## config.mk

```make
export PLATFORM = asap7
export DESIGN_NAME = sample_iter_msaa_flat
export DESIGN_NICKNAME = d
export VERILOG_FILES = /design/src/rtl/sample_iter_msaa_if.sv /design/src/rtl/sample_iter_msaa.sv /design/src/flat_wrapper.sv
export SDC_FILE = /design/constraint.sdc
export NUM_CORES = 1
export LEC_CHECK = 0
export BUFFER_PORTS_ARGS = -buffer_cell BUFx2_ASAP7_75t_R
export CORE_MARGIN = 0.75
export CORE_UTILIZATION = 58
export CORNER = TC
export CTS_CLUSTER_SIZE = 8
export DETAILED_ROUTE_END_ITERATION = 8
export PLACE_DENSITY = 0.91
export SLEW_MARGIN = 20
export SYNTH_ARGS = -nofsm -noshare
export SYNTH_HDL_FRONTEND = slang
export SYNTH_SLANG_ARGS = --single-unit
```

## constraint.sdc

```tcl
# times in ps, capacitances in fF
create_clock -name clk -period 870 [get_ports clk]
set_input_delay 0 -clock clk [delete_from_list [all_inputs] [get_ports clk]]
set_output_delay 0 -clock clk [all_outputs]
set_load 1 [all_outputs]
```

## src/rtl/sample_iter_msaa_if.sv

```systemverilog
// Upstream (triangle + box) and downstream (sample) signals of the MSAA sample iterator.
interface sample_iter_msaa_if #(
  parameter int unsigned SIGFIG   = 24,
  parameter int unsigned RADIX    = 10,
  parameter int unsigned VERTS    = 3,
  parameter int unsigned AXIS     = 3,
  parameter int unsigned COLORS   = 3,
  parameter int unsigned SS_W_MAX = 3
);
  localparam int unsigned TriW = VERTS * AXIS * SIGFIG;
  localparam int unsigned ColW = COLORS * SIGFIG;
  localparam int unsigned SsW  = $clog2(SS_W_MAX + 1);

  logic                  tri_valid_i;
  logic [TriW-1:0]       tri_i;
  logic [ColW-1:0]       color_i;
  logic [2*SIGFIG-1:0]   box_ll_i;
  logic [2*SIGFIG-1:0]   box_ur_i;
  logic [SsW-1:0]        ss_w_i;
  logic                  halt_o;
  logic                  sample_valid_o;
  logic                  sample_ready_i;
  logic [2*SIGFIG-1:0]   sample_o;
  logic [TriW-1:0]       tri_o;
  logic [ColW-1:0]       color_o;
  logic                  first_o;
  logic                  last_o;

  // Producer/consumer side (drives triangles, accepts samples).
  modport master (
    output tri_valid_i, tri_i, color_i, box_ll_i, box_ur_i, ss_w_i, sample_ready_i,
    input  halt_o, sample_valid_o, sample_o, tri_o, color_o, first_o, last_o
  );

  // Iterator side.
  modport slave (
    input  tri_valid_i, tri_i, color_i, box_ll_i, box_ur_i, ss_w_i, sample_ready_i,
    output halt_o, sample_valid_o, sample_o, tri_o, color_o, first_o, last_o
  );
endinterface

```

## src/rtl/sample_iter_msaa.sv

```systemverilog
// Walks the sample grid inside a snapped bounding box in raster order, one sample per
// handshake, with a run-time MSAA step of 1 << (RADIX - ss_w).
module sample_iter_msaa #(
  parameter int unsigned SIGFIG   = 24,
  parameter int unsigned RADIX    = 10,
  parameter int unsigned VERTS    = 3,
  parameter int unsigned AXIS     = 3,
  parameter int unsigned COLORS   = 3,
  parameter int unsigned SS_W_MAX = 3
) (
  input logic               clk,
  input logic               rst_n,
  sample_iter_msaa_if.slave bus
);
  localparam int unsigned TriW = VERTS * AXIS * SIGFIG;
  localparam int unsigned ColW = COLORS * SIGFIG;
  localparam int unsigned SsW  = $clog2(SS_W_MAX + 1);
  localparam int unsigned ShW  = $clog2(RADIX + 1);

  typedef enum logic {StIdle, StIter} state_e;

  state_e                    state_q, state_d;
  logic                      halt_q, halt_d;
  logic                      valid_q, valid_d;
  logic                      first_q, first_d;
  logic [TriW-1:0]           tri_q, tri_d;
  logic [ColW-1:0]           color_q, color_d;
  logic signed [SIGFIG-1:0]  x_q, x_d, y_q, y_d;
  logic signed [SIGFIG-1:0]  ll_x_q, ll_x_d, ur_x_q, ur_x_d, ur_y_q, ur_y_d;
  logic [SsW-1:0]            ssw_q, ssw_d;

  logic signed [SIGFIG-1:0]  in_ll_x, in_ll_y, in_ur_x, in_ur_y;
  logic                      box_ok, accept, fire;
  logic [31:0]               ss_ext;
  logic [SsW-1:0]            ss_clamp;
  logic [ShW-1:0]            sh;
  logic signed [SIGFIG:0]    step, nx, ny;
  logic                      x_wrap, y_wrap;

  // Input decode, clamp and next-coordinate arithmetic; one extra bit so x+step never wraps.
  always_comb begin
    in_ll_x  = bus.box_ll_i[SIGFIG-1:0];
    in_ll_y  = bus.box_ll_i[2*SIGFIG-1:SIGFIG];
    in_ur_x  = bus.box_ur_i[SIGFIG-1:0];
    in_ur_y  = bus.box_ur_i[2*SIGFIG-1:SIGFIG];
    box_ok   = (in_ll_x <= in_ur_x) && (in_ll_y <= in_ur_y);
    accept   = bus.tri_valid_i && !halt_q;
    fire     = valid_q && bus.sample_ready_i;
    ss_ext   = 32'(bus.ss_w_i);
    ss_clamp = (ss_ext > SS_W_MAX) ? SsW'(SS_W_MAX) : bus.ss_w_i;
    sh       = ShW'(RADIX) - ShW'(ssw_q);
    step     = (SIGFIG+1)'(1) << sh;
    nx       = {x_q[SIGFIG-1], x_q} + step;
    ny       = {y_q[SIGFIG-1], y_q} + step;
    x_wrap   = nx > {ur_x_q[SIGFIG-1], ur_x_q};
    y_wrap   = ny > {ur_y_q[SIGFIG-1], ur_y_q};
  end

  // Next-state: latch the triangle on accept, then step the grid on each fire.
  always_comb begin
    state_d = state_q;
    first_d = first_q;
    tri_d   = tri_q;
    color_d = color_q;
    x_d     = x_q;
    y_d     = y_q;
    ll_x_d  = ll_x_q;
    ur_x_d  = ur_x_q;
    ur_y_d  = ur_y_q;
    ssw_d   = ssw_q;
    case (state_q)
      StIdle: begin
        // An empty box is consumed without producing samples.
        if (accept && box_ok) begin
          state_d = StIter;
          first_d = 1'b1;
          tri_d   = bus.tri_i;
          color_d = bus.color_i;
          x_d     = in_ll_x;
          y_d     = in_ll_y;
          ll_x_d  = in_ll_x;
          ur_x_d  = in_ur_x;
          ur_y_d  = in_ur_y;
          ssw_d   = ss_clamp;
        end
      end
      StIter: begin
        if (fire) begin
          first_d = 1'b0;
          if (!x_wrap) begin
            x_d = nx[SIGFIG-1:0];
          end else if (!y_wrap) begin
            x_d = ll_x_q;
            y_d = ny[SIGFIG-1:0];
          end else begin
            state_d = StIdle;
          end
        end
      end
      default: state_d = StIdle;
    endcase
    halt_d  = (state_d == StIter);
    valid_d = (state_d == StIter);
  end

  // State and data registers; reset clears everything, aborting any walk in progress.
  always_ff @(posedge clk or negedge rst_n) begin
    if (!rst_n) begin
      state_q <= StIdle;
      halt_q  <= 1'b0;
      valid_q <= 1'b0;
      first_q <= 1'b0;
      tri_q   <= '0;
      color_q <= '0;
      x_q     <= '0;
      y_q     <= '0;
      ll_x_q  <= '0;
      ur_x_q  <= '0;
      ur_y_q  <= '0;
      ssw_q   <= '0;
    end else begin
      state_q <= state_d;
      halt_q  <= halt_d;
      valid_q <= valid_d;
      first_q <= first_d;
      tri_q   <= tri_d;
      color_q <= color_d;
      x_q     <= x_d;
      y_q     <= y_d;
      ll_x_q  <= ll_x_d;
      ur_x_q  <= ur_x_d;
      ur_y_q  <= ur_y_d;
      ssw_q   <= ssw_d;
    end
  end

  // Outputs; last_o looks one step ahead in both axes.
  always_comb begin
    bus.halt_o         = halt_q;
    bus.sample_valid_o = valid_q;
    bus.sample_o       = {y_q, x_q};
    bus.tri_o          = tri_q;
    bus.color_o        = color_q;
    bus.first_o        = first_q;
    bus.last_o         = valid_q && x_wrap && y_wrap;
  end
endmodule
```

## src/flat_wrapper.sv

```systemverilog
// flat-port wrapper written by rule: the top's interface ports become plain ports
module sample_iter_msaa_flat 
#(
  parameter int unsigned SIGFIG   = 24,
  parameter int unsigned RADIX    = 10,
  parameter int unsigned VERTS    = 3,
  parameter int unsigned AXIS     = 3,
  parameter int unsigned COLORS   = 3,
  parameter int unsigned SS_W_MAX = 3
)
  (clk, rst_n, bus_tri_valid_i, bus_tri_i, bus_color_i, bus_box_ll_i, bus_box_ur_i, bus_ss_w_i, bus_sample_ready_i, bus_halt_o, bus_sample_valid_o, bus_sample_o, bus_tri_o, bus_color_o, bus_first_o, bus_last_o);
  sample_iter_msaa_if #(.SIGFIG(SIGFIG), .RADIX(RADIX), .VERTS(VERTS), .AXIS(AXIS), .COLORS(COLORS), .SS_W_MAX(SS_W_MAX)) bus_i ();
  input logic clk;
  input logic rst_n;
  input wire logic [$bits(bus_i.tri_valid_i)-1:0] bus_tri_valid_i;
  input wire logic [$bits(bus_i.tri_i)-1:0] bus_tri_i;
  input wire logic [$bits(bus_i.color_i)-1:0] bus_color_i;
  input wire logic [$bits(bus_i.box_ll_i)-1:0] bus_box_ll_i;
  input wire logic [$bits(bus_i.box_ur_i)-1:0] bus_box_ur_i;
  input wire logic [$bits(bus_i.ss_w_i)-1:0] bus_ss_w_i;
  input wire logic [$bits(bus_i.sample_ready_i)-1:0] bus_sample_ready_i;
  output wire logic [$bits(bus_i.halt_o)-1:0] bus_halt_o;
  output wire logic [$bits(bus_i.sample_valid_o)-1:0] bus_sample_valid_o;
  output wire logic [$bits(bus_i.sample_o)-1:0] bus_sample_o;
  output wire logic [$bits(bus_i.tri_o)-1:0] bus_tri_o;
  output wire logic [$bits(bus_i.color_o)-1:0] bus_color_o;
  output wire logic [$bits(bus_i.first_o)-1:0] bus_first_o;
  output wire logic [$bits(bus_i.last_o)-1:0] bus_last_o;
  assign bus_i.tri_valid_i = bus_tri_valid_i;
  assign bus_i.tri_i = bus_tri_i;
  assign bus_i.color_i = bus_color_i;
  assign bus_i.box_ll_i = bus_box_ll_i;
  assign bus_i.box_ur_i = bus_box_ur_i;
  assign bus_i.ss_w_i = bus_ss_w_i;
  assign bus_i.sample_ready_i = bus_sample_ready_i;
  assign bus_halt_o = bus_i.halt_o;
  assign bus_sample_valid_o = bus_i.sample_valid_o;
  assign bus_sample_o = bus_i.sample_o;
  assign bus_tri_o = bus_i.tri_o;
  assign bus_color_o = bus_i.color_o;
  assign bus_first_o = bus_i.first_o;
  assign bus_last_o = bus_i.last_o;
  sample_iter_msaa #(.SIGFIG(SIGFIG), .RADIX(RADIX), .VERTS(VERTS), .AXIS(AXIS), .COLORS(COLORS), .SS_W_MAX(SS_W_MAX)) u_core (.clk(clk), .rst_n(rst_n), .bus(bus_i));
endmodule
```

After elaboration in Yosys (flattened, before gate mapping)
Index checks and enable logic that the tools add are counted.
{"block": "word_totals", "ff_bits": 412, "in_bits": 390, "output_inout_bits": 340, "word_cells": 53}
{"block": "classes", "add_sub_neg": 3, "magnitude_cmp": 4, "eq_ne": 5, "shift": 1, "muxes": 18, "n_bitwise": 1, "reduce_logical": 11}
{"operator": "$mux 24", "count": 8}
{"operator": "$pmux 24 s2", "count": 2}
{"operator": "$add 25x25->25", "count": 2}
{"operator": "$gt 25x25->1", "count": 2}
{"operator": "$le 24x24->1", "count": 2}
{"operator": "$shl 1x4->25 const A", "count": 1}
{"operator": "$logic_and 1x1->1", "count": 6}
{"operator": "$mux 1", "count": 6}
{"operator": "$ne 2x2->1 const B", "count": 3}
{"operator": "$pmux 1 s2", "count": 2}
{"operator": "$reduce_and 2->1", "count": 2}
{"operator": "$reduce_and 4->1", "count": 1}
{"operator": "$sub 4x2->4 const A", "count": 1}
{"operator": "$ne 3x3->1 const B", "count": 1}
{"operator": "$reduce_and 3->1", "count": 1}
{"operator": "$ne 2x1->1 const B", "count": 1}
{"operator": "$logic_not 1->1", "count": 1}
{"operator": "$not 1->1", "count": 1}

Logic depth before layout (Yosys ltp)
Gate-level depths: netlist of run 1.
{"block": "logic_depth", "word_depth": 8, "ltp_mapped": 15, "mapped_depth_nobuf": 12}

Worst setup path before layout of run 1
OpenSTA, ideal clock, no wires.
{"block": "synth_path", "path_type": "flip-flop to flip-flop", "from": "register u_core.x_q[11]", "to": "register u_core.x_q[13]", "setup_ps": 18.8, "t_arrival_ps": 540.7, "required_time_ps": 851.2, "path_slack_ps": 310.6, "stages_incl_launch_ff": 16, "n_path_buf": 3, "synth_period_minus_slack_ps": 559.4, "cell_sequence": "DFFASRHQNx1 > BUFx6f > OR2x2 > OR3x1 > OR5x1 > OR2x2 > BUFx6f > OR3x1 > OA211x2 > OA211x2 > AO221x1 > OA21x2 > AO32x1 > BUFx6f > NAND2x1 > OA21x2"}
{"block": "synth_via", "elab_chain_len": 5, "word_cells_on_any_way": 7, "classes_between": "1 x add/sub; 1 x order compare; 1 x eq/ne; 3 x mux; 1 x reduce/logical"}
{"element": "start: declaration", "line": "sample_iter_msaa.sv:28", "source": "logic signed [SIGFIG-1:0] x_q, x_d, y_q, y_d;"}
{"element": "start signal: assignment", "line": "sample_iter_msaa.sv:115", "source": "x_q <= '0;"}
{"element": "start signal: assignment", "line": "sample_iter_msaa.sv:128", "source": "x_q <= x_d;"}
{"element": "$add 25x25->25 *", "line": "sample_iter_msaa.sv:53", "source": "nx = {x_q[SIGFIG-1], x_q} + step;"}
{"element": "$gt 25x25->1", "line": "sample_iter_msaa.sv:55", "source": "x_wrap = nx > {ur_x_q[SIGFIG-1], ur_x_q};"}
{"element": "$mux 24", "line": "sample_iter_msaa.sv:90", "source": "if (!x_wrap) begin"}
{"element": "$mux 24", "line": "sample_iter_msaa.sv:88", "source": "if (fire) begin"}
{"element": "$pmux 24 s2", "line": "sample_iter_msaa.sv:71", "source": "case (state_q)"}
Every way passes the cells marked *; elsewhere a longest branch is shown, timed or not. The select of a mux whose other input is x is not followed.
A chain may end at the register's enable or synchronous reset.

Final worst setup path of run 1
{"block": "layout_path", "from": "register u_core.ssw_q[0]", "to": "output bus_last_o"}
{"block": "layout_via", "elab_chain_len": 6, "word_cells_on_any_way": 8, "classes_between": "3 x add/sub; 2 x order compare; 1 x shift; 2 x reduce/logical"}
{"element": "start: declaration", "line": "sample_iter_msaa.sv:30", "source": "logic [SsW-1:0] ssw_q, ssw_d;"}
{"element": "start signal: assignment", "line": "sample_iter_msaa.sv:133", "source": "ssw_q <= ssw_d;"}
{"element": "$sub 4x2->4 *", "line": "sample_iter_msaa.sv:51", "source": "sh = ShW'(RADIX) - ShW'(ssw_q);"}
{"element": "$shl 1x4->25 *", "line": "sample_iter_msaa.sv:52", "source": "step = (SIGFIG+1)'(1) << sh;"}
{"element": "$add 25x25->25", "line": "sample_iter_msaa.sv:53"}
{"element": "$gt 25x25->1", "line": "sample_iter_msaa.sv:55"}
{"element": "$logic_and 1x1->1", "line": "sample_iter_msaa.sv:145", "source": "bus.last_o = valid_q && x_wrap && y_wrap;"}
{"element": "$logic_and 1x1->1 *", "line": "sample_iter_msaa.sv:145"}
{"element": "end: declaration", "line": "flat_wrapper.sv:28", "source": "output wire logic [$bits(bus_i.last_o)-1:0] bus_last_o;"}
Every way passes the cells marked *; elsewhere a longest branch is shown, timed or not.

==> reports/results.ini, run 1 <==
[route]
wl_m2_um=3360
avgRoutedWirePerCell_um=3.51
routed_via_density=8.25
num_vias=42700
m3WireLength_um=8100
ant_nets=0
drt_first_pass_iters=7
totalWireLength_um=18200
drc=0
drt_iter0_drc=1774
dr_wl_m4_um=4340

[synth]
synth-compound-area-share_pct=20.3
synth_xor_area_share_pct=4.40
yosysSeqAreaShare_pct=48.6
synth_seq_cells=412
synth_comb_area_leader=compound AO/OA/AOI/OAI gates
synth_area_um2=321
ys_warn_count=1
synthSimpleGateAreaFrac_pct=16.8
syn_area_per_cell_um2=0.138
synthAdderAreaFrac_pct=1.14
synth_cell_types=40
syn_inst=2328

[critical_path]
critPathSlowestCell=DFFASRHQNx1
cp.required_ps=870
cp-end-kind=output pin
startpoint=u_core.ssw_q[0]$_DFFE_PN0P_
slowest_delay_ps=112
crit_fanout=26
rr_startpoint=u_core.ssw_q[0]$_DFFE_PN0P_
arrival_ps=781
path_cells=INVx1 -> AO21x1 -> AND2x2 -> NOR3x1 -> OA211x2 -> OR2x2 -> OA211x2 -> AO221x1 -> OA21x2 -> NAND3x1 -> INVx1 -> BUFx2
cp-start-kind=register
critPathKind=reg -> out
cp_num_buf_inv=3
critPathTopFamily=compound AO/OA/AOI/OAI gates

[sta]
hold_slack_ps=-29.9
final_max_slew_viol_count=0
rsz0062_at_grt=false
setup_ws_ps=89.5
max_freq_ghz=1.28
finalHoldViolCount=166
finClkSkew_ps=14.5
setup_tns_ps=0
worst_pin_slew_ps=258
fin_crit_sh_pct=89.7
setup_viol=0
fin_crit_ps=781
slew_headroom_pct=19.3

[floorplanning]
core-area_um2=545
initial_utilization_pct=58.9
die_area_um2=626
die_h_um=25.0
die_w_um=25.0
fp-row-count=86
design.portCount=730

[grt]
grt-ovfl-total=0
track_usage_pct=24.1
grt_max_degree=202
grt_pass1_wl_um=18300
grt_pass1_vias=30200

[final_layout]
area_growth_syn_to_layout_pct=63.4
drive_gt1_share_pct=60.7
nets=5397
fillers=856
antenna_cells=0

[hold_path]
min_from=bus_color_i[2]
min_path_type=in -> reg

[power_and_ir_drop]
powerDensity_nw_per_um2=2520
irDropWorstVdd_mv=2.23
leakagePower_uw=0.507

[clocking]
clk_latency_ps=107
cts.sinks=412
cts_max_level=2
cts.path.max_buffers=3
root_buffer=BUFx8
path_clk_slew_ps=12
numCtsBuffers=57
cts_tree=done

[run_status]
violations=negative hold slack
status=finished, violations left

[placement]
portBuffers=729
dpl.hpwl_um=6720
dp_slack_ps=181
place.gp.congestion=0.600

[run]
cap_violations=0

flip-flops by register name, summed over array words and instances, names as in the netlist:
register,cells
u_core.bus.color_o,72
u_core.ssw_q,2
u_core.state_q,1
u_core.ur_x_q,24
u_core.ll_x_q,24
u_core.bus.first_o,1
u_core.bus.tri_o,216
u_core.y_q,24
u_core.ur_y_q,24
u_core.x_q,24
cell usage after synthesis:
cell         number  share of area (%)
NAND2x1          99                2.7
AO22x1            9               0.37
OR3x1            49                1.3
TIEHIx1           1              0.014
OAI22x1           3               0.14
DFFASRHQNx1     412                 49
AND2x2          357                9.7
AOI21x1          11               0.40
AND3x1           14               0.38
AO33x2            4               0.18
BUFx2           109                2.5
AO221x1          18               0.82
AOI22x1           5               0.23
OA222x2           2               0.11
OR5x1             6               0.22
AO32x1           24               0.87
XNOR2x2          46                2.3
XOR2x2           42                2.1
INVx1           431                5.9
OR4x1             9               0.29
AO222x2           4               0.22
MAJx2            28                1.1
OA22x2            8               0.36
OAI21x1          20               0.73
NOR3x1            4               0.20
AND4x1           12               0.38
OA21x2          100                3.2
NAND3x1           4               0.20
NOR2x1           23               0.63
BUFx3             3              0.082
OA211x2          32                1.2
AO31x2            3               0.22
AO211x2           2               0.15
OA31x2            1              0.068
AND5x1            4               0.15
BUFx6f            6               0.27
AO21x1          395                 11
OR2x2            22               0.60
AOI211x1          3               0.16
AOI221x1          3               0.19
path summary, 6_finish.rpt:
kind	cells after the start	slack [ps]	to
max reg2reg	12	134	u_core.x_q[8]$_DFFE_PN0P_
max	12	89	bus_last_o
min in group asynchronous	6	13	u_core.ll_x_q[19]$_DFFE_PN0P_
max in group asynchronous	6	752	u_core.y_q[16]$_DFFE_PN0P_
min	5	-30	u_core.bus.color_o[2]$_DFFE_PN0P_
min reg2reg	2	72	u_core.bus.first_o$_DFFE_PN0P_
metrics by stage:
stage | hold slack [ps] | cells | total power, uW | utilization (%) | area (um2)
2_1_floorplan | -21.2 | 2739 | 444 | - | 339
3_5_place_dp | 24.7 | 3534 | 501 | 71.5 | 390
3_3_place_gp | 24.6 | 3534 | 499 | 71.5 | 390
6_report | -29.9 | 5179 | 1320 | 96.2 | 525
5_1_grt | -31.7 | 5179 | 1320 | 96.2 | 525
4_1_cts | -80.9 | 4313 | 1200 | 84.5 | 461
final cells by class:
class | count | area [um2] | area share, %
inverters | 431 | 18.9 | 3.61
clock buffers | 57 | 17.6 | 3.35
flip-flops and latches | 412 | 156 | 29.8
well taps | 172 | 5.02 | 0.956
tie cells | 412 | 18.0 | 3.44
clock inverters | 2 | 0.510 | 0.0973
multi-input cells | 1366 | 137 | 26.1
repair buffers | 2327 | 171 | 32.7
layer usage:
metal  vias to the layer above  part of all wire (%)  global-route usage [%]
M7                           -                  0.24                   0.207
M6                          18                  0.97                   0.338
M5                         198                    12                    12.3
M4                        2109                    24                    11.8
M3                        8229                    45                    48.1
M2                       19800                    18                    47.1
M1                       12400                     -                       -
cells in the final DEF (no fill, tap or decap), drive strengths merged, types with 14 or more instances in the layout:
cell       Yosys  final
AND2         357    357
AND3          14     14
AO21         395    395
AO221         18     18
AO32          24     24
BUF          118   2384
DFFASRHQN    412    412
INV          431    432
MAJ           28     28
NAND2         99     99
NOR2          23     23
OA21         100    100
OA211         32     32
OAI21         20     20
OR2           22     22
OR3           49     49
TIEHI          1    412
XNOR2         46     46
XOR2          42     42
worst min-delay path, delay by kind of cell:
kind | cells | cell delay [ps]
buffers and inverters | 4 | 70
AO/OA/AOI/OAI | 1 | 20
power breakdown:
group	total [uW]	internal (uW)	switching [uW]
sequential	345	336	8.37
clock	704	429	275
combinational	271	147	124
logic make-up (layout without fill, tap and decap cells):
kind of cell / count (synthesis) / count (layout)
and+or+nand+nor: 603 / 603
xor gates and xnor gates: 88 / 88
other: 1 / 412
DFF: 412 / 412
AOI/OAI and AO/OA: 647 / 647
adders and majority gates: 28 / 28
buffers and inverters: 549 / 2817
what timing repair did:
action                                  in CTS  in global routing
hold endpoints to repair                   527                412
endpoints found under the setup margin       0                  0
hold buffers                               720                864
setup buffers                                0                  0
Power figures use the tool's default switching activity.
==> run 2: changes to the inputs <==
--- a/config.mk
+++ b/config.mk
@@ -11,6 +11,7 @@
 export CORNER = TC
 export CTS_CLUSTER_SIZE = 8
 export DETAILED_ROUTE_END_ITERATION = 8
+export MAX_ROUTING_LAYER = M5
 export PLACE_DENSITY = 0.91
 export SLEW_MARGIN = 20
 export SYNTH_ARGS = -nofsm -noshare
==> reports/results.ini, run 2 (synthesized netlist as in run 1, its figures left out) <==
[critical_path]
crit_fanout=26  ; unchanged
cp-start-kind=register
path_cells=INVx1 -> AO21x1 -> AND2x2 -> NOR3x1 -> OA211x2 -> OR2x2 -> OA211x2 -> AO221x1 -> OA21x2 -> NAND3x1 -> INVx1 -> BUFx2
arrival_ps=779  ; -2 ps
startpoint=u_core.ssw_q[0]$_DFFE_PN0P_
critPathSlowestCell=DFFASRHQNx1
cp_num_buf_inv=3  ; unchanged
cp.required_ps=870  ; about the same
rr_startpoint=u_core.ssw_q[0]$_DFFE_PN0P_
critPathKind=reg -> out
critPathTopFamily=compound AO/OA/AOI/OAI gates
cp-end-kind=output pin
rrSetupSlack_ps=137  ; +2 ps
slowest_delay_ps=112  ; about the same

[floorplanning]
design.portCount=730  ; unchanged
fp-row-count=86  ; unchanged
initial_utilization_pct=58.9  ; unchanged
die_h_um=25.0  ; unchanged
core-area_um2=545  ; unchanged
die_area_um2=626  ; unchanged
die_w_um=25.0  ; unchanged

[run_status]
status=finished, violations left
violations=negative hold slack, max-slew violations

[route]
avgRoutedWirePerCell_um=3.52  ; +0.42%
ant_nets=0  ; unchanged
dr.max_layer_used=M5
dr_wl_m4_um=4270  ; -1.6%
drt_iter0_drc=1701  ; -4.1%
drc=0  ; unchanged
num_vias=42900  ; +0.31%
wl_m2_um=3450  ; +2.7%
m3WireLength_um=8350  ; +3.1%
totalWireLength_um=18200  ; +0.46%
routed_via_density=8.27  ; +0.27%
drt_first_pass_iters=5  ; -2

[sta]
final_max_slew_viol_count=67  ; +67
max_freq_ghz=1.28  ; +0.20%
hold_slack_ps=-28.7  ; +1.24 ps
finalHoldViolCount=172  ; +3.6%
setup_tns_ps=0  ; unchanged
fin_crit_ps=779  ; -1.56 ps
setup_viol=0  ; unchanged
fin_crit_sh_pct=89.5  ; -0.18 points
finClkSkew_ps=13.1  ; -1.36 ps
rsz0062_at_grt=false
worst_pin_slew_ps=412  ; +154 ps
slew_headroom_pct=-28.9  ; -48 points

[final_layout]
fillers=822  ; -4.0%
drive_gt1_share_pct=60.7  ; about the same
mostFrequentLayoutCells=2312 x BUFx2, 429 x INVx1, 412 x DFFASRHQNx1, 412 x TIEHIx1, 395 x AO21x1
final_cells=5181  ; +0.039%
nets=5399  ; +0.037%
largest_register_ff_count=216  ; unchanged
antenna_cells=0  ; unchanged
area_growth_syn_to_layout_pct=63.5
layout_commonest_cell=BUFx2

[placement]
portBuffers=729  ; unchanged
dpl.hpwl_um=6740  ; +0.32%
dp_cells=3534  ; unchanged
place.gp.congestion=0.674  ; +12%

[power_and_ir_drop]
share_seq_of_total_power_pct=25.9  ; -0.2 points
leakagePower_uw=0.509  ; +0.36%
swShare_pct=31.2  ; +0.39 points
clockPowerShare_pct=53.6  ; +0.3 points
irDropWorstVdd_mv=2.04  ; -8.7%
intPower_uw=913  ; about the same
comb_power_share_pct=20.5  ; about the same
powerDensity_nw_per_um2=2530  ; +0.46%
switchingPower_uw=414  ; +1.8%

[clocking]
cts_max_level=2  ; unchanged
root_buffer=BUFx8
cts_tree=done
numCtsBuffers=57  ; unchanged
postCtsSetupBuffers=0  ; unchanged
cts.path.max_buffers=3  ; unchanged
hold_buffers=720  ; unchanged
path_clk_slew_ps=13  ; about the same
clk_latency_ps=107  ; about the same
cts.sinks=412  ; unchanged

[grt]
grt_max_degree=157  ; -22%
track_usage_pct=31.6  ; +7.5 points
grt-ovfl-total=0  ; unchanged
grt_pass1_wl_um=18400  ; +0.48%
grt_pass1_vias=30100  ; -0.52%

[hold_path]
min_path_type=in -> reg
min_from=bus_tri_i[29]

[run]
cap_violations=0  ; unchanged

-- run 2: cell count changes in the layout (fill, tap and decap cells not counted) --
| cell | previous run | this run |
|---|---|---|
| BUFx2 | 2311 | 2312 |
| BUFx24 | 2 | 3 |
| BUFx3 | 6 | 5 |
| BUFx6f | 1 | 2 |
-- run 2: area by class of cell --
class	count	area, um2	area share (%)
clock buffer	57	17.6	3.34
clock inverter	2	0.510	0.0972
inverter	431	18.9	3.60
multi-input combinational	1366	137	26.1
sequential	412	156	29.7
tap	172	5.02	0.955
tie	412	18.0	3.43
timing repair buffer	2329	172	32.7
-- run 2: power by group through the flow --
stage	sequential, uW	clock (uW)	combinational [uW]
6_report	344	711	272
5_1_grt	345	712	273
4_1_cts	344	667	190
3_5_place_dp	350	0	151
3_3_place_gp	350	0	149
2_1_floorplan	348	0	95.8
-- run 2: layer usage --
| metal | vias up | track usage, % |
|---|---|---|
| M2 | 20100 | 46.3 |
| M5 | 0 | 11.0 |
| M1 | 12400 | - |
| M4 | 2061 | 11.8 |
| M6 | 0 | - |
| M3 | 8350 | 50.5 |
| M7 | - | - |
-- run 2: tightest hold or removal path, delay by kind of cell --
kind                   cells  cell delay (ps)
AO/OA/AOI/OAI              1               19
buffers and inverters      4               69
-- run 2: metrics by stage --
step	setup slack [ps]	power [uW]	area, um2	hold WS, ps	utilization, %
4_1_cts	138	1200	461	-80.8	84.5
3_5_place_dp	179	501	390	24.7	71.5
5_1_grt	83.0	1330	525	-30.7	96.3
3_3_place_gp	192	500	390	24.6	71.5
2_1_floorplan	311	444	339	-21.2	-
6_report	91.0	1330	525	-28.7	96.3
-- run 2: final timing paths --
kind | endpoint | cells past startpoint
worst min register to register | u_core.bus.first_o$_DFFE_PN0P_ | 2
worst min-delay path | u_core.bus.tri_o[29]$_DFFE_PN0P_ | 5
min in group asynchronous | u_core.bus.color_o[15]$_DFFE_PN0P_ | 6
worst max-delay path | bus_last_o | 12
max in group asynchronous | u_core.bus.tri_o[164]$_DFFE_PN0P_ | 7
worst max register to register | u_core.x_q[21]$_DFFE_PN0P_ | 12
==> run 3: changes to the inputs <==
--- a/config.mk
+++ b/config.mk
@@ -5,14 +5,14 @@
 export SDC_FILE = /design/constraint.sdc
 export NUM_CORES = 1
 export LEC_CHECK = 0
-export BUFFER_PORTS_ARGS = -buffer_cell BUFx2_ASAP7_75t_R
+export BUFFER_PORTS_ARGS = -buffer_cell BUFx4_ASAP7_75t_R
 export CORE_MARGIN = 0.75
-export CORE_UTILIZATION = 58
+export CORE_UTILIZATION = 49
 export CORNER = TC
 export CTS_CLUSTER_SIZE = 8
 export DETAILED_ROUTE_END_ITERATION = 8
 export MAX_ROUTING_LAYER = M5
-export PLACE_DENSITY = 0.91
+export PLACE_DENSITY = 0.82
 export SLEW_MARGIN = 20
 export SYNTH_ARGS = -nofsm -noshare
 export SYNTH_HDL_FRONTEND = slang
==> constraint.sdc (replaced) <==
# times in ps, capacitances in fF
create_clock -name clk -period 670 [get_ports clk]
set_input_delay 0 -clock clk [delete_from_list [all_inputs] [get_ports clk]]
set_output_delay 0 -clock clk [all_outputs]
set_load 1 [all_outputs]
==> reports/results.ini, run 3 (synthesized netlist as in run 1, its figures left out) <==
[route]
routed_via_density=7.27  ; -12%
avgRoutedWirePerCell_um=3.02  ; -14%
dr.max_layer_used=M5
wl_m2_um=3650  ; +5.9%
drt_first_pass_iters=6  ; +1
dr_wl_m4_um=2960  ; -31%
totalWireLength_um=15900  ; -13%
m3WireLength_um=7810  ; -6.5%
ant_nets=0  ; unchanged
drc=0  ; unchanged
num_vias=38400  ; -10%
drt_iter0_drc=1067  ; -37%

[sta]
setup_tns_ps=0  ; unchanged
slew_headroom_pct=21.7  ; +51 points
finalHoldViolCount=153  ; -11%
worst_pin_slew_ps=251  ; -162 ps
rsz0062_at_grt=false
final_max_slew_viol_count=0  ; -100%
finClkSkew_ps=15.6  ; +2.47 ps
setup_ws_ps=24.6  ; -66.4 ps
hold_slack_ps=-25.0  ; +3.69 ps
fin_crit_sh_pct=96.3
fin_crit_ps=645
max_freq_ghz=1.55
setup_viol=0  ; unchanged

[hold_path]
min_path_type=in -> reg

[grt]
grt_pass1_vias=28700  ; -4.4%
grt-ovfl-total=0  ; unchanged
grt_max_degree=218  ; +39%
grt_pass1_wl_um=17300  ; -5.9%
track_usage_pct=24.7  ; -6.9 points

[floorplanning]
die_h_um=27.1  ; +8.3%
initial_utilization_pct=49.5  ; -9.3 points
core-area_um2=648  ; +19%
fp-row-count=94  ; +9.3%
die_w_um=27.1  ; +8.3%
design.portCount=730  ; unchanged
die_area_um2=734  ; +17%

[power_and_ir_drop]
irDropWorstVdd_mv=2.63  ; +29%
leakagePower_uw=0.567  ; +11%
powerDensity_nw_per_um2=3160  ; +25%

[final_layout]
nets=5440  ; +0.76%
area_growth_syn_to_layout_pct=72.1
antenna_cells=0  ; unchanged
layout_commonest_cell=BUFx2
fillers=1844  ; +120%
regArea_um2=156  ; unchanged
mostFrequentLayoutCells=1617 x BUFx2, 728 x BUFx4, 429 x INVx1, 412 x DFFASRHQNx1, 412 x TIEHIx1
largest_register_ff_count=216  ; unchanged
multi_input_area_um2=137  ; +0.19%
drive_gt1_share_pct=61.1  ; +0.37 points

[critical_path]
cp.required_ps=670  ; -200 ps
critPathKind=reg -> out
crit_fanout=25  ; -3.8%
cp-end-kind=output pin
cp-start-kind=register
arrival_ps=645  ; -134 ps

[clocking]
cts_max_level=2  ; unchanged
clk_latency_ps=110  ; +3 ps
numCtsBuffers=57  ; unchanged
path_clk_slew_ps=11  ; about the same
cts.sinks=412  ; unchanged
cts_tree=done
cts.path.max_buffers=3  ; unchanged
root_buffer=BUFx8

[placement]
portBuffers=729  ; unchanged
dpl.hpwl_um=6960  ; +3.2%
place.gp.congestion=0.667  ; -1.1%
dp_slack_ps=49.7  ; -129 ps

[run_status]
violations=negative hold slack
status=finished, violations left

[run]
cap_violations=0  ; unchanged

run 3: cell count changes in the layout (fill, tap and decap cells not counted), sizes merged:
cell     before   now
BUF        2386  2428
CKINVDC       1     2
run 3: what timing repair did:
action,4_1_cts,5_1_grt
endpoints found under the hold margin,551,412
hold buffers,735,883
setup buffers,3,0
pin swaps,1,0
endpoints found under the setup margin,1,1
run 3: per-layer routing:
| metal | vias up | GRT usage [%] |
|---|---|---|
| M1 | 12500 | - |
| M2 | 19400 | 37.5 |
| M3 | 5525 | 38.6 |
| M4 | 1088 | 9.14 |
| M5 | 0 | 8.23 |
| M6 | 0 | - |
| M7 | - | - |
run 3: worst max-delay path, stage by stage (launching register included):
cell and delay (ps):
DFFASRHQNx1 61, OR2x2 34, OR3x1 37, OR5x1 67
OR2x2 43, OR3x1 32, OA211x2 45, OA211x2 41
AO221x1 37, OA21x2 29, BUFx4f 38, NAND3x2 31
INVx1 15, BUFx4 28
run 3: stage by stage:
| stage | total power, uW | instance area, um2 | util, % | std cells |
|---|---|---|---|---|
| after floorplan | 576 | 339 | - | 2739 |
| after global placement | 675 | 414 | 63.8 | 3602 |
| after detailed placement | 678 | 414 | 63.8 | 3602 |
| after CTS | 1610 | 487 | 75.1 | 4401 |
| after global routing | 1760 | 553 | 85.3 | 5288 |
| final | 1740 | 553 | 85.3 | 5288 |
run 3: area by class of cell:
class | count | share of cell area, %
clock buffers | 58 | 3.23
inverters | 431 | 3.42
well taps | 236 | 1.25
repair buffers | 2370 | 35.6
multi-input cells | 1366 | 24.8
flip-flops and latches | 412 | 28.3
tie cells | 412 | 3.26
clock inverters | 3 | 0.161
run 3: where the power goes:
group,total (uW),switching [uW],internal [uW]
Sequential,444,7.08,437
Clock,922,352,570
Combinational,379,157,222
Total,1740,516,1230
run 3: worst paths after layout:
| check | from | end | slack (ps) | depth (start not counted) |
|---|---|---|---|---|
| worst max-delay path | u_core.x_q[11]$_DFFE_PN0P_ | bus_last_o | 25 | 13 |
| worst min-delay path | bus_color_i[5] | u_core.bus.color_o[5]$_DFFE_PN0P_ | -25 | 5 |
| worst min register to register | u_core.ur_y_q[4]$_DFFE_PN0P_ | u_core.ur_y_q[4]$_DFFE_PN0P_ | 77 | 2 |
| min in group asynchronous | rst_n | u_core.ll_x_q[20]$_DFFE_PN0P_ | 12 | 6 |
| max in group asynchronous | rst_n | u_core.bus.tri_o[53]$_DFFE_PN0P_ | 520 | 7 |
| worst max register to register | u_core.y_q[14]$_DFFE_PN0P_ | u_core.y_q[14]$_DFFE_PN0P_ | 45 | 13 |
